==> config.mk <==
export PLATFORM = ihp-sg13g2
export DESIGN_NAME = pc_unit_flat
export DESIGN_NICKNAME = d
export VERILOG_FILES = /design/src/rtl/pc_unit_if.sv /design/src/rtl/pc_unit.sv /design/src/flat_wrapper.sv
export SDC_FILE = /design/constraint.sdc
export NUM_CORES = 1
export LEC_CHECK = 0
export ABC_AREA = 1
export BUFFER_PORTS_ARGS = -buffer_cell sg13g2_buf_2
export CORE_MARGIN = 30
export CORE_UTILIZATION = 46
export CTS_CLUSTER_DIAMETER = 150
export DETAILED_ROUTE_END_ITERATION = 10
export PLACE_DENSITY_LB_ADDON = 0.2
export SETUP_SLACK_MARGIN = 0.2
export SLEW_MARGIN = 0
export SYNTH_ARGS = -nofsm -noshare
export SYNTH_HDL_FRONTEND = slang
export SYNTH_SLANG_ARGS = --single-unit
==> constraint.sdc <==
create_clock -name clk -period 2.4 [get_ports clk]
set_input_delay 0.12 -clock clk [delete_from_list [all_inputs] [get_ports clk]]
set_output_delay 0.12 -clock clk [all_outputs]
set_load 0.01 [all_outputs]
==> src/rtl/pc_unit_if.sv <==
// rtl/pc_unit_if.sv - redirect/stall controls and PC outputs of pc_unit
// PC_RAS_EN adds the call/ret/ras_err return-address-stack signals.
interface pc_unit_if #(
   parameter int N = 32
);
   logic         stall;
   logic         trap;
   logic         jmp;
   logic [N-1:0] jmp_target;
   logic         br_taken;
   logic [N-1:0] br_target;
   logic [N-1:0] pc_out;
   logic [N-1:0] pc_plus4;
   logic         pc_valid;
   logic         misalign;
   logic [N-1:0] epc;
`ifdef PC_RAS_EN
   logic         call;
   logic         ret;
   logic         ras_err;
`endif

   modport master (
      output stall, trap, jmp, jmp_target, br_taken, br_target,
`ifdef PC_RAS_EN
      output call, ret,
      input  ras_err,
`endif
      input  pc_out, pc_plus4, pc_valid, misalign, epc
   );

   modport slave (
      input  stall, trap, jmp, jmp_target, br_taken, br_target,
`ifdef PC_RAS_EN
      input  call, ret,
      output ras_err,
`endif
      output pc_out, pc_plus4, pc_valid, misalign, epc
   );
endinterface

==> src/rtl/pc_unit.sv <==
// rtl/pc_unit.sv - program counter with prioritised redirects, fetch bubble and EPC capture
// Optional return-address stack enabled by PC_RAS_EN.
module pc_unit #(
   parameter int           N            = 32,
   parameter logic [N-1:0] RESET_VECTOR = N'(32'h0040_0000),
   parameter logic [N-1:0] TRAP_VECTOR  = N'(32'h0040_0100),
   parameter int           RAS_DEPTH    = 4
) (
   input  logic     clk,
   input  logic     reset,
   pc_unit_if.slave bus
);

   generate
      if (N < 8 || RAS_DEPTH < 2) begin : g_bad_param
         $error("pc_unit: N must be >= 8 and RAS_DEPTH >= 2");
      end
   endgenerate

   typedef enum logic {HOLD, RUN} state_t;

   state_t       state_q, state_d;
   logic [N-1:0] pc_q, pc_d;
   logic         valid_q, valid_d;
   logic         misalign_q, misalign_d;
   logic [N-1:0] epc_q, epc_d;
   logic [N-1:0] pc_plus4;
   logic [N-1:0] target;

   assign pc_plus4 = pc_q + N'(4);
   assign target   = bus.jmp ? bus.jmp_target : bus.br_target;

`ifdef PC_RAS_EN
   localparam int AW = $clog2(RAS_DEPTH);

   logic [N-1:0]  ras_mem [RAS_DEPTH];
   logic [AW-1:0] ras_ptr_q, ras_ptr_d;
   logic [AW:0]   ras_cnt_q, ras_cnt_d;
   logic          ras_err_q, ras_err_d;
   logic          ras_push;
   logic [N-1:0]  ras_top;

   // ras_ptr_q is the next write slot; the top of stack sits just below it
   assign ras_top = ras_mem[ras_ptr_q - AW'(1)];
`endif

   always_comb begin
      state_d    = state_q;
      pc_d       = pc_q;
      valid_d    = valid_q;
      misalign_d = 1'b0;
      epc_d      = epc_q;
`ifdef PC_RAS_EN
      ras_ptr_d  = ras_ptr_q;
      ras_cnt_d  = ras_cnt_q;
      ras_err_d  = 1'b0;
      ras_push   = 1'b0;
`endif
      case (state_q)
         HOLD: begin
            state_d = RUN;
            valid_d = 1'b1;
         end
         RUN: begin
            valid_d = 1'b1;
            if (bus.trap) begin
               pc_d    = TRAP_VECTOR;
               epc_d   = pc_q;
               valid_d = 1'b0;
            end
`ifdef PC_RAS_EN
            else if (bus.ret) begin
               valid_d = 1'b0;
               if (ras_cnt_q == '0) begin
                  pc_d      = TRAP_VECTOR;
                  epc_d     = pc_q;
                  ras_err_d = 1'b1;
               end else begin
                  pc_d      = ras_top;
                  ras_ptr_d = ras_ptr_q - AW'(1);
                  ras_cnt_d = ras_cnt_q - (AW+1)'(1);
               end
            end
`endif
            else if (bus.jmp || bus.br_taken) begin
               valid_d = 1'b0;
               if (target[1:0] != 2'b00) begin
                  pc_d       = TRAP_VECTOR;
                  epc_d      = target;
                  misalign_d = 1'b1;
               end else begin
                  pc_d = target;
               end
`ifdef PC_RAS_EN
               // a full stack keeps wrapping, silently dropping the oldest return
               if (bus.jmp && bus.call) begin
                  ras_push  = 1'b1;
                  ras_ptr_d = ras_ptr_q + AW'(1);
                  if (ras_cnt_q != (AW+1)'(RAS_DEPTH)) begin
                     ras_cnt_d = ras_cnt_q + (AW+1)'(1);
                  end
               end
`endif
            end else if (!bus.stall) begin
               pc_d = pc_plus4;
            end
         end
         default: state_d = HOLD;
      endcase
   end

   always_ff @(posedge clk or negedge reset) begin
      if (!reset) begin
         state_q    <= HOLD;
         pc_q       <= RESET_VECTOR;
         valid_q    <= 1'b0;
         misalign_q <= 1'b0;
         epc_q      <= '0;
      end else begin
         state_q    <= state_d;
         pc_q       <= pc_d;
         valid_q    <= valid_d;
         misalign_q <= misalign_d;
         epc_q      <= epc_d;
      end
   end

`ifdef PC_RAS_EN
   always_ff @(posedge clk or negedge reset) begin
      if (!reset) begin
         ras_ptr_q <= '0;
         ras_cnt_q <= '0;
         ras_err_q <= 1'b0;
      end else begin
         ras_ptr_q <= ras_ptr_d;
         ras_cnt_q <= ras_cnt_d;
         ras_err_q <= ras_err_d;
      end
   end

   always_ff @(posedge clk) begin
      if (ras_push) begin
         ras_mem[ras_ptr_q] <= pc_plus4;
      end
   end

   assign bus.ras_err = ras_err_q;
`endif

   assign bus.pc_out   = pc_q;
   assign bus.pc_plus4 = pc_plus4;
   assign bus.pc_valid = valid_q;
   assign bus.misalign = misalign_q;
   assign bus.epc      = epc_q;

endmodule

==> src/flat_wrapper.sv <==
// flat-port wrapper written by rule: the top's interface ports become plain ports
module pc_unit_flat 
#(
   parameter int           N            = 32,
   parameter logic [N-1:0] RESET_VECTOR = N'(32'h0040_0000),
   parameter logic [N-1:0] TRAP_VECTOR  = N'(32'h0040_0100),
   parameter int           RAS_DEPTH    = 4
)
  (clk, reset, bus_stall, bus_trap, bus_jmp, bus_jmp_target, bus_br_taken, bus_br_target, bus_pc_out, bus_pc_plus4, bus_pc_valid, bus_misalign, bus_epc);
  pc_unit_if #(.N(N)) bus_i ();
  input  logic clk;
  input  logic reset;
  input wire logic [$bits(bus_i.stall)-1:0] bus_stall;
  input wire logic [$bits(bus_i.trap)-1:0] bus_trap;
  input wire logic [$bits(bus_i.jmp)-1:0] bus_jmp;
  input wire logic [$bits(bus_i.jmp_target)-1:0] bus_jmp_target;
  input wire logic [$bits(bus_i.br_taken)-1:0] bus_br_taken;
  input wire logic [$bits(bus_i.br_target)-1:0] bus_br_target;
  output wire logic [$bits(bus_i.pc_out)-1:0] bus_pc_out;
  output wire logic [$bits(bus_i.pc_plus4)-1:0] bus_pc_plus4;
  output wire logic [$bits(bus_i.pc_valid)-1:0] bus_pc_valid;
  output wire logic [$bits(bus_i.misalign)-1:0] bus_misalign;
  output wire logic [$bits(bus_i.epc)-1:0] bus_epc;
  assign bus_i.stall = bus_stall;
  assign bus_i.trap = bus_trap;
  assign bus_i.jmp = bus_jmp;
  assign bus_i.jmp_target = bus_jmp_target;
  assign bus_i.br_taken = bus_br_taken;
  assign bus_i.br_target = bus_br_target;
  assign bus_pc_out = bus_i.pc_out;
  assign bus_pc_plus4 = bus_i.pc_plus4;
  assign bus_pc_valid = bus_i.pc_valid;
  assign bus_misalign = bus_i.misalign;
  assign bus_epc = bus_i.epc;
  pc_unit #(.N(N), .RESET_VECTOR(RESET_VECTOR), .TRAP_VECTOR(TRAP_VECTOR), .RAS_DEPTH(RAS_DEPTH)) u_core (.clk(clk), .reset(reset), .bus(bus_i));
endmodule
# == Yosys cells after proc, flatten, opt, wreduce, memory -nomap -nowiden ==
# Cells that the tools add are included.
# Widths: inputs -> output; s select.
# op_classes
muxes,15
eq_ne,1
n_reduce_logical,6
shift,0
bitwise,1
n_div,0
n_lt_le_gt_ge,0
addsub,1
multipliers,0
# ops
op,n
$mux 32,8
$add 32x3->32 const B,1
$mux 1,6
$reduce_bool 2->1,3
$ne 3x1->1 const B,1
$reduce_and 3->1,1
$pmux 1 s2,1
$reduce_and 2->1,1
$logic_or 1x1->1,1
$not 1->1,1
# totals
reg_bits,67
mem_bits_ro,0
mem_bits_rw,0
inputBits,70
n_memories,0
latchBits,0

# == Logic depth before layout (Yosys ltp) ==
# Gate-level depths: netlist of run 1.
# logic_depth
depth_word,6
depth_mapped,14
depth_no_buf,14

# == Worst setup path before layout of run 1 ==
# Ideal clock, no wire load.
# synth_path
path_kind,reg-to-reg
start,"register u_core.pc_q[2], in the netlist u_core.bus.pc_out[2]"
end,"register u_core.pc_q[28], in the netlist u_core.bus.pc_out[28]"
period_less_slack_ps,2393
t_arrival_ps,2270
setup_slack_ps,7
stages_incl_launch_ff,15
setup_ps,123
path_buffers,0
path_cell_list,dfrbpq_1 -> nand2_2 -> nor3_2 -> nand4_1 -> nor3_2 -> nand4_1 -> nor3_2 -> nand4_1 -> nor3_2 -> nand4_1 -> nor3_2 -> nand2_1 -> xnor2_1 -> nand2_1 -> a21oi_1
# synth_via
elab_chain_cells,4
# synth_lines
element,line,text
"start, declared",pc_unit.sv:23,"logic [N-1:0] pc_q, pc_d;"
"start signal, assigned",pc_unit.sv:121,pc_q <= pc_d;
$add 32x3->32,pc_unit.sv:30,assign pc_plus4 = pc_q + N'(4);
named net bus_pc_plus4[28],flat_wrapper.sv:20,output wire logic [$bits(bus_i.pc_plus4)-1:0] bus_pc_plus4;
$mux 32,pc_unit.sv:104,end else if (!bus.stall) begin
$mux 32,pc_unit.sv:85,else if (bus.jmp || bus.br_taken) begin
$mux 32,pc_unit.sv:66,if (bus.trap) begin
# The timed path passes the listed nets, and every way through them passes these cells. The select of a mux whose other input is x is not followed.
# A chain may end at the register's enable or synchronous reset.

# == Worst setup path in the final report of run 1 ==
# layout_path
start,"register u_core.pc_q[2], in the netlist u_core.bus.pc_out[2]"
end,output port bus_pc_plus4[18]
# layout_via
elab_chain_cells,1
# layout_lines
element,line
$add 32x3->32,pc_unit.sv:30
"end, declared",flat_wrapper.sv:20
# Every way passes these cells.

==> summary.txt, run 1 <==
Power
  • Pleak: 387 nW
  • Max VDD drop: 5260 uV
  • Power Dens Cells: 325 nW/um^2
  • Power, Total: 3.13 mW

Drt
  • WL per Instance: 28.4 um
  • DR iter-0 viols: 198
  • WL Metal2: 11600 um
  • Metal4 WL: 483 um
  • First-pass DRT Iterations: 5
  • Number of vias per cell: 5.63
  • WL Metal3: 9600 um
  • Antenna viol nets, final: 0
  • Routed WL: 21600 um
  • Post-route DRC: 0
  • Via count: 4281

Die
  • Die Height: 184 um
  • Die footprint: 33800 um^2
  • Initial Utilization: 0.473
  • Die W: 184 um
  • IO Count: 168
  • Tap Count: 0
  • Cell row count: 32
  • Core area: 14900 um^2

Timing
  • Layout Skew: 5.21 ps
  • Tmin final: 2570 ps
  • Hold slack: 25.6 ps
  • Final setup fails: 9
  • Max Clk Rate: 0.389 GHz
  • Tcrit/Tclk final: 1.07
  • Slew Limit Fails: 0
  • Worst slew margin: 0.855
  • Slew @ Worst Pin: 364 ps
  • Fin. Hold Viols: 0
  • Setup ws final: -167 ps
  • Max-fanout violation count: 1
  • RSZ-0062 raised after global routing: yes

GRT
  • Number of antenna violations at the first check in global routing: 0
  • GRT overflow: 0
  • GRT Util Overall: 0.0843
  • Vias in the first global route: 4370
  • First-pass GRT wire length: 31600 um
  • Largest net degree at the start of global routing: 17

Layout
  • Synthesis-to-layout area growth: 36.5%
  • Most common cell after layout, fill and taps aside: buf_2
  • Final core occ: 0.645
  • Multi-input gate area: 3380 um^2
  • Most frequent cells in the layout: buf_2, buf_1, nor2_1
  • Register area: 3190 um^2
  • Share of cells above drive strength 1: 0.283
  • Fill cells: 803
  • Diode count: 0
  • Fin nets: 818

Critical path
  • R2r startpoint: u_core.bus.pc_out[2]
  • Slowest CP cell: dfrbpq_2
  • Worst endpoint required time: 2280 ps
  • Startpoint types: register
  • CP cell instances: nand2_2 > nor3_2 > nand4_1 > nor3_2 > nand4_1 > buf_2 > nor3_2 > buf_1 > buf_1 > buf_1 > buf_1 > buf_1 > buf_1 > buf_1 > buf_1 > buf_1 > buf_1 > buf_2 > inv_4 > nor2_2 > nand2_2 > xnor2_1 > buf_2
  • CP Buf/Inv Count: 14
  • CP peak stage delay: 190 ps
  • Crit Path Max Fanout: 2
  • CP Class: reg -> out
  • Capturing element type of the critical path: output pin
  • Arrival time at the worst endpoint: 2450 ps
  • R2R depth: 17
  • FF-to-FF setup slack: 100 ps
  • CP top delay family: buffers and inverters
  • Reg2reg end: u_core.bus.pc_out[27]
  • Most used cell, CP: buf_1

Synth
  • Mapped Cells: 492
  • Syn_area_per_cell: 14.3 um^2
  • Synthesized flop and latch total: 65
  • Top_reg_cell synth: dfrbpq_1
  • Sequential area share after synthesis: 0.451
  • Post-synthesis cell type count: 24
  • Cell area after synthesis: 7050 um^2
  • Synth warnings: 1

CTS
  • Clk root buf: buf_4
  • # hold bufs at CTS: 0
  • Worst-skew pair later-pin latency: 330 ps
  • Num CTS Buffers: 17
  • TritonCTS clock tree: built
  • Clock H-tree levels: 4
  • Max Root-Sink Buffers: 2
  • Worst-path clk slew: 30 ps
  • Clock sinks: 65

Outcome
  • Outcome: finished with violations
  • Failing checks: fanout limit, setup timing

Run
  • Max-cap viol count: 0

Placed design
  • DPL Wire Length: 17400 um
  • Pre-CTS WS: -65.0 ps
  • GP Congestion: 0.583
  • Port bufs: 163

Hold path
  • Worst Hold Class: in -> async
==> flip-flops by register name (all words and copies together) (netlist names) <==
name and cells:
u_core.bus.epc 32, u_core.bus.pc_out 30, u_core.bus.misalign 1, u_core.bus.pc_valid 1
u_core.state_q 1
==> synthesized netlist by cell type, types with 2 or more instances <==
master    count  area, um^2
nor2_1       69         501
dfrbpq_1     65        3180
a21oi_1      52         472
nand2_1      52         377
inv_1        49         267
o21ai_1      34         308
buf_1        31         225
mux2_1       27         490
nand2b_1     25         227
a22oi_1      24         260
nand3_1      19         172
xnor2_1      19         276
nand4_1       6        65.3
nor3_2        5        81.6
and2_1        4        36.3
inv_2         2        14.5
nand2_2       2        21.8
==> report_power, final <==
part | total, mW | switching [mW] | internal [mW]
combinational | 0.586 | 0.324 | 0.262
clock | 0.860 | 0.339 | 0.520
sequential | 1.68 | 0.0621 | 1.62
total | 3.13 | 0.725 | 2.40
==> routing by layer <==
metal | global-route usage | vias to the layer above | part of all wire
Metal1 | - | 2193 | -
Metal2 | 0.211 | 1993 | 0.53
Metal3 | 0.133 | 93 | 0.44
Metal4 | 0.00105 | 2 | 0.022
Metal5 | 0 | - | 0.000046
==> stage by stage <==
stage	cell area (um^2)	std cells	TNS, ps
floorplan	7080	495	0
global placement	8730	681	-1.78
detailed placement	8730	681	-273
CTS	9430	742	-1040
global route	9630	761	-4430
finish	9630	761	-975
==> layout make-up <==
type                       count  share of cell area
clock buffer                  17              0.0407
clock inverter                15             0.00848
inverter                      51              0.0300
multi-input combinational    342               0.351
sequential                    65               0.332
tie                            5             0.00377
timing repair buffer         266               0.234
==> logic make-up after synthesis <==
logic type      synth area share
xor+xnor                  0.0412
buf+inv                   0.0731
other cells              0.00206
mux                       0.0695
compound gates             0.151
flops                      0.451
simple gates               0.211
==> how the worst max path moves through the flow <==
stage / start / end / slack [ps] / cells after the start
after global routing: u_core.bus.pc_out[3] / bus_pc_plus4[30] / -390 / 15
after global placement: u_core.bus.pc_out[2] / bus_pc_plus4[30] / -2 / 14
after CTS: u_core.bus.pc_out[3] / bus_pc_plus4[31] / -190 / 15
after detailed placement: u_core.bus.pc_out[3] / bus_pc_plus4[31] / -70 / 14
final: u_core.bus.pc_out[2] / bus_pc_plus4[18] / -170 / 23
after floorplan: u_core.bus.pc_out[2] / u_core.bus.pc_out[28] / 50 / 14
==> worst register-to-register path, stage by stage (launching register included) <==
cell and delay, ps:
dfrbpq_2 190, nand2_2 60, nor3_2 110, nand4_1 160, nor3_2 130, nand4_1 110, buf_2 110, nor3_2 90
nand4_1 150, nor3_2 140, nand4_1 190, nor3_2 210, buf_1 130, buf_2 90, xnor2_1 100, buf_1 100
nand2_1 50, a22oi_1 70
==> repair_timing <==
item | in CTS | in global routing
setup endpoints to repair | 17 | 31
setup buffers | 29 | 19
resized for setup | 5 | 14
pin swaps | 11 | 16
Note: power is estimated with default switching activity, not from simulation.
==> inputs of run 2 (changes only) <==
Settings changed: CELL_PAD_IN_SITES_DETAIL_PLACEMENT set to 1, CELL_PAD_IN_SITES_GLOBAL_PLACEMENT set to 2, CORE_UTILIZATION 46 to 27.
==> summary.txt, run 2 (synthesis results as in run 1) <==
Critical path
  • Capturing element type of the critical path: output pin (unchanged)
  • Most used cell, CP: nor3_2 (was buf_1)
  • Worst endpoint required time: 2280 ps (about the same)
  • CP cell instances: inv_4 > nor3_2 > nand4_1 > nor3_2 > nand4_1 > buf_2 > nor3_2 > nand4_1 > nor3_2 > nand4_1 > buf_2 > nor3_2 > buf_8 > nand3_1 > buf_1 > and2_1 > buf_2 (was nand2_2 > nor3_2 > nand4_1 > nor3_2 > nand4_1 > buf_2 > nor3_2 > buf_1 > buf_1 > buf_1 > buf_1 > buf_1 > buf_1 > buf_1 > buf_1 > buf_1 > buf_1 > buf_2 > inv_4 > nor2_2 > nand2_2 > xnor2_1 > buf_2)
  • Slowest CP cell: dfrbpq_2 (unchanged)
  • CP Buf/Inv Count: 6 (was 14)
  • Startpoint types: register (unchanged)
  • CP top delay family: simple AND/OR/NAND/NOR gates (was buffers and inverters)
  • CP Class: reg -> out (unchanged)
  • Arrival time at the worst endpoint: 2320 ps (was 2450 ps)
  • Crit Path Max Fanout: 6 (was 2)
  • CP peak stage delay: 200 ps (was 190 ps)

Drt
  • Via count: 4141 (was 4281)
  • Number of vias per cell: 5.47 (was 5.63)
  • Post-route DRC: 0 (unchanged)
  • First-pass DRT Iterations: 4 (was 5)
  • Routed WL: 24700 um (was 21600 um)
  • DR iter-0 viols: 129 (was 198)
  • WL per Instance: 32.6 um (was 28.4 um)
  • Antenna viol nets, final: 0 (unchanged)

Power
  • Sw Share: 0.220 (was 0.232)
  • Clk network pwr share: 0.386 (was 0.275)
  • Flop pwr share: 0.453 (was 0.538)
  • Max VDD drop: 12100 uV (was 5260 uV)
  • Logic pwr share: 0.160 (was 0.187)
  • Int Pwr: 2.90 mW (was 2.40 mW)
  • Power Dens Cells: 373 nW/um^2 (was 325 nW/um^2)
  • Switch Pwr: 817 uW (was 725 uW)
  • Pleak: 972 nW (was 387 nW)
  • Power, Total: 3.72 mW (was 3.13 mW)

Timing
  • Worst slew margin: 0.864 (was 0.855)
  • Hold slack: 67.1 ps (was 25.6 ps)
  • Tcrit/Tclk final: 1.02 (was 1.07)
  • Max-fanout violation count: 1 (unchanged)
  • Setup ws final: -39.7 ps (was -167 ps)
  • Slew Limit Fails: 0 (unchanged)
  • Final setup fails: 3 (was 9)
  • RSZ-0062 raised after global routing: yes (unchanged)
  • Tmin final: 2440 ps (was 2570 ps)
  • Fin. Hold Viols: 0 (unchanged)
  • Layout Skew: 3.23 ps (was 5.21 ps)
  • Slew @ Worst Pin: 341 ps (was 364 ps)
  • Max Clk Rate: 0.410 GHz (was 0.389 GHz)

Placed design
  • DPL Wire Length: 20300 um (was 17400 um)
  • GP Congestion: 0.545 (was 0.583)
  • Port bufs: 163 (unchanged)

Layout
  • Multi-input gate area: 3380 um^2 (about the same)
  • Most frequent cells in the layout: buf_2, buf_1, nor2_1 (unchanged)
  • Fill cells: 1887 (was 803)
  • Fin nets: 814 (was 818)
  • Most common cell after layout, fill and taps aside: buf_2 (unchanged)
  • Register area: 3190 um^2 (unchanged)
  • Largest register FFs: 32 (unchanged)
  • Diode count: 0 (unchanged)
  • Share of cells above drive strength 1: 0.288 (was 0.283)
  • Synthesis-to-layout area growth: 41.6% (was 36.5%)

CTS
  • Max Root-Sink Buffers: 2 (unchanged)
  • Clock sinks: 65 (unchanged)
  • Worst-path clk slew: 30 ps (about the same)
  • Num CTS Buffers: 17 (unchanged)
  • # hold bufs at CTS: 0 (unchanged)
  • Clk root buf: buf_8 (was buf_4)
  • Worst-skew pair later-pin latency: 300 ps (was 330 ps)
  • TritonCTS clock tree: built (unchanged)
  • Clock H-tree levels: 4 (unchanged)

Die
  • Core area: 25600 um^2 (was 14900 um^2)
  • IO Count: 168 (unchanged)
  • Cell row count: 42 (was 32)
  • Die W: 222 um (was 184 um)
  • Initial Utilization: 0.276 (was 0.473)
  • Tap Count: 0 (unchanged)
  • Die footprint: 49100 um^2 (was 33800 um^2)
  • Die Height: 222 um (was 184 um)

GRT
  • First-pass GRT wire length: 35400 um (was 31600 um)
  • Number of antenna violations at the first check in global routing: 0 (unchanged)
  • Vias in the first global route: 4525 (was 4370)
  • GRT Util Overall: 0.0666 (was 0.0843)
  • Largest net degree at the start of global routing: 17 (unchanged)
  • GRT overflow: 0 (unchanged)

Outcome
  • Outcome: finished with violations (unchanged)
  • Failing checks: fanout limit, setup timing (unchanged)

Hold path
  • Worst Hold Class: in -> async (unchanged)

Run
  • Max-cap viol count: 0 (unchanged)
run 2: cell count changes in the layout (fill, tap and decap cells not counted), sizes merged:
cell / change
buf: -4
run 2: cell type report:
class                   instances  area share
flip-flops and latches         65       0.319
clock inverters                15     0.00817
multi-input cells             342       0.338
repair buffers                262       0.227
clock buffers                  17      0.0750
inverters                      51      0.0287
tie cells                       5     0.00363
run 2: final timing paths:
kind	startpoint	endpoint	slack (ps)	depth (start not counted)
worst min-delay path	reset	u_core.bus.epc[10]	70	1
max in group asynchronous	reset	u_core.bus.pc_out[5]	1630	4
min in group clk	bus_trap	u_core.bus.epc[4]	100	3
worst max register to register	u_core.bus.pc_out[4]	u_core.bus.pc_out[27]	80	20
worst max-delay path	u_core.bus.pc_out[4]	bus_pc_plus4[30]	-40	17
worst min register to register	u_core.state_q	u_core.bus.pc_valid	270	1
run 2: stage by stage:
| step | area [um^2] | util | instances | TNS, ps | worst slack [ps] |
|---|---|---|---|---|---|
| 5_1_grt | 9990 | 0.390 | 757 | -2690 | -321 |
| 3_3_place_gp | 8740 | 0.341 | 683 | 0 | 28.7 |
| 2_1_floorplan | 7080 | - | 495 | 0 | 47.3 |
| 4_1_cts | 9840 | 0.384 | 745 | -312 | -85.2 |
| 3_5_place_dp | 8740 | 0.341 | 683 | -77.3 | -26.6 |
| 6_report | 9990 | 0.390 | 757 | -81.6 | -39.7 |
run 2: power groups by stage:
stage	clock [mW]	sequential [mW]	combinational, mW
finish	1.44	1.69	0.597
global route	1.51	1.70	0.672
CTS	1.46	1.69	0.609
detailed placement	0	1.70	0.590
global placement	0	1.70	0.586
floorplan	0	1.72	0.246
run 2: per-layer routing:
layer	share of wire	up-vias	wire length, um	track usage
Metal2	0.56	1909	13800	0.172
Metal1	-	2182	-	-
Metal3	0.43	48	10500	0.102
Metal5	0.000081	-	2	0
Metal4	0.014	2	343	0
run 2: what timing repair did:
action                                  4_1_cts  5_1_grt
endpoints found under the setup margin       18       22
setup buffers                                30       12
pin swaps                                     6        9
gates resized for setup                       7       16
==> inputs of run 3 (changes only) <==
Settings changed: ABC_AREA 1 to unset, CORE_UTILIZATION 27 to 29.
==> summary.txt, run 3 <==
Synth
  • Post-synthesis cell type count: 35 (was 24)
  • Synthesized flop and latch total: 65 (unchanged)
  • Post-synth top area share: 0.387 (was 0.451)
  • Synth top area cells: dfrbpq_1, mux2_1, o21ai_1 (was dfrbpq_1, nor2_1, mux2_1)
  • Top cells by count, synth: dfrbpq_1, o21ai_1, nand2_1 (was nor2_1, dfrbpq_1, a21oi_1, nand2_1, inv_1)
  • Top_reg_cell synth: dfrbpq_1 (unchanged)
  • Synth area leader: dfrbpq_1 (unchanged)
  • Synth warnings: 1 (unchanged)
  • Mapped Cells: 551 (was 492)
  • Cell area after synthesis: 8220 um^2 (was 7050 um^2)
  • Syn_area_per_cell: 14.9 um^2 (was 14.3 um^2)
  • Most frequent cell after synthesis: dfrbpq_1 (was nor2_1)
  • Sequential area share after synthesis: 0.387 (was 0.451)

Critical path
  • CP Buf/Inv Count: 2 (was 6)
  • Slowest CP cell: and4_1 (was dfrbpq_2)
  • Capturing element type of the critical path: output pin (unchanged)
  • Worst endpoint required time: 2280 ps (about the same)
  • CP cell instances: and3_1 > and4_1 > buf_1 > nand4_1 > xnor2_1 > buf_2 (was inv_4 > nor3_2 > nand4_1 > nor3_2 > nand4_1 > buf_2 > nor3_2 > nand4_1 > nor3_2 > nand4_1 > buf_2 > nor3_2 > buf_8 > nand3_1 > buf_1 > and2_1 > buf_2)
  • Startpoint types: register (unchanged)
  • CP Class: reg -> out (unchanged)
  • Crit Path Max Fanout: 8 (was 6)
  • Arrival time at the worst endpoint: 1870 ps (was 2320 ps)
  • CP top delay family: simple AND/OR/NAND/NOR gates (unchanged)
  • CP peak stage delay: 320 ps (was 200 ps)

Drt
  • DR iter-0 viols: 157 (was 129)
  • Via count: 4487 (was 4141)
  • Antenna viol nets, final: 0 (unchanged)
  • Post-route DRC: 0 (unchanged)
  • Routed WL: 27000 um (was 24700 um)
  • WL per Instance: 36.2 um (was 32.6 um)
  • First-pass DRT Iterations: 4 (unchanged)
  • Number of vias per cell: 6.01 (was 5.47)

Die
  • Die W: 228 um (was 222 um)
  • IO Count: 168 (unchanged)
  • Core area: 27900 um^2 (was 25600 um^2)
  • Initial Utilization: 0.294 (was 0.276)
  • Die Height: 228 um (was 222 um)
  • Tap Count: 0 (unchanged)
  • Cell row count: 44 (was 42)
  • Die footprint: 52200 um^2 (was 49100 um^2)

Timing
  • Slew Limit Fails: 0 (unchanged)
  • Max-fanout violation count: 1 (unchanged)
  • Sum of negative setup slack: 0 ps (was -81.6 ps)
  • Max Clk Rate: 0.503 GHz (was 0.410 GHz)
  • Layout Skew: 3.91 ps (was 3.23 ps)
  • Fin. Hold Viols: 0 (unchanged)
  • Setup ws final: 412 ps (was -39.7 ps)
  • RSZ-0062 raised after global routing: no (was yes)
  • Slew @ Worst Pin: 507 ps (was 341 ps)
  • Tmin final: 1990 ps (was 2440 ps)
  • Final setup fails: 0 (was 3)
  • Tcrit/Tclk final: 0.828 (was 1.02)
  • Worst slew margin: 0.798 (was 0.864)

CTS
  • Clock sinks: 65 (unchanged)
  • Worst-path clk slew: 30 ps (about the same)
  • # hold bufs at CTS: 0 (unchanged)
  • Setup Buffers After CTS: 0 (was 30)
  • Clock H-tree levels: 4 (unchanged)
  • TritonCTS clock tree: built (unchanged)
  • Max Root-Sink Buffers: 2 (unchanged)
  • Post-CTS Resized: 0 (was 7)
  • Num CTS Buffers: 17 (unchanged)
  • Clk root buf: buf_8 (unchanged)
  • Worst-skew pair later-pin latency: 300 ps (about the same)

Outcome
  • Outcome: finished with violations (unchanged)
  • Failing checks: fanout limit (was fanout limit, setup timing)

GRT
  • GRT Util Overall: 0.0687 (was 0.0666)
  • Vias in the first global route: 4854 (was 4525)
  • GRT overflow: 0 (unchanged)
  • Metal2 usage: 0.167 (was 0.172)
  • Number of antenna violations at the first check in global routing: 0 (unchanged)
  • First-pass GRT wire length: 38900 um (was 35400 um)
  • GRT Metal4 Usage: 0 (unchanged)
  • GR peak layer: Metal2 (unchanged)
  • Largest net degree at the start of global routing: 17 (unchanged)
  • Metal3 usage: 0.114 (was 0.102)

Power
  • Max VDD drop: 6710 uV (was 12100 uV)
  • Power Dens Cells: 338 nW/um^2 (was 373 nW/um^2)
  • Pleak: 1090 nW (was 972 nW)
  • Power, Total: 3.51 mW (was 3.72 mW)

Placed design
  • GP Congestion: 0.547 (was 0.545)
  • DPL Wire Length: 22400 um (was 20300 um)
  • Port bufs: 163 (unchanged)
  • Pre-CTS WS: 727 ps (was -26.6 ps)
  • Area after DPL: 9560 um^2 (was 8740 um^2)

Hold path
  • Worst Hold Class: in -> async (unchanged)

Layout
  • Post-route cell area: 10400 um^2 (was 9990 um^2)
  • Most common cell after layout, fill and taps aside: buf_2 (unchanged)
  • Synthesis-to-layout area growth: 26.3% (was 41.6%)
  • Largest register FFs: 32 (unchanged)
  • Fill cells: 2041 (was 1887)
  • Diode count: 0 (unchanged)
  • Share of cells above drive strength 1: 0.258 (was 0.288)
  • Fin nets: 804 (was 814)
  • Most frequent cells in the layout: buf_2, dfrbpq_1, buf_1 (was buf_2, buf_1, nor2_1)

Run
  • Max-cap viol count: 0 (unchanged)
-- run 3: changes by cell type in the layout (fill, tap and decap cells not counted), moves of 13 or more --
cell,before,now
buf_1,86,59
o21ai_1,34,58
inv_1,63,27
mux2_1,27,44
nor3_1,1,14
nor2b_1,0,15
nand2b_1,25,12
nor2_1,67,44
-- run 3: final cells by class --
cell class,count,area (um^2),area share
Clock buffer,17,749,0.0721
Multi-Input combinational cell,404,4300,0.414
Clock inverter,15,81.6,0.00786
Tie cell,5,36.3,0.00349
Sequential cell,65,3180,0.307
Timing Repair Buffer,229,1970,0.190
Inverter,12,65.3,0.00629
-- run 3: worst paths after layout --
path | start | cells past startpoint | to | slack (ps)
max in group asynchronous | reset | 4 | u_core.bus.epc[10] | 1610
hold / removal | reset | 1 | u_core.bus.pc_out[17] | 70
min in group clk | bus_stall | 3 | u_core.bus.pc_out[16] | 100
hold reg to reg | u_core.bus.epc[25] | 2 | u_core.bus.epc[25] | 280
setup / recovery | u_core.bus.pc_out[4] | 6 | bus_pc_plus4[26] | 410
setup reg to reg | u_core.bus.pc_out[4] | 6 | u_core.bus.pc_out[26] | 720
-- run 3: cell families (layout without fill, tap and decap cells) --
family	after synthesis	after routing	synth area share
flip-flops	65	65	0.387
AND/OR/NAND/NOR	213	213	0.238
AO/OA/AOI/OAI	118	118	0.137
XOR/XNOR	29	29	0.0512
multiplexers	44	44	0.0971
buffers and inverters	80	273	0.0882
other	2	5	0.00176
-- run 3: worst reg2reg max path, stage delays in order (launching register included) --
cell and delay [ps]:
dfrbpq_1 260, and3_1 280, and4_1 320, buf_1 200, nand4_1 260, or3_1 200
nand4_1 40
-- run 3: power breakdown --
group	internal [mW]	switching, mW	total [mW]
registers	1.59	0.0516	1.64
clock network	1.02	0.420	1.44
logic	0.199	0.237	0.436
-- run 3: per-stage QoR --
step	util	cells	hold WS [ps]
4_1_cts	0.372	747	55.3
2_1_floorplan	-	554	217
3_5_place_dp	0.342	715	281
6_report	0.372	747	69.1
5_1_grt	0.372	747	51.5
3_3_place_gp	0.342	715	279
-- run 3: layer usage --
layer   vias up  wire, um
Metal5        -         0
Metal4        0       430
Metal3       60     12200
Metal2     2088     14300
Metal1     2339         -
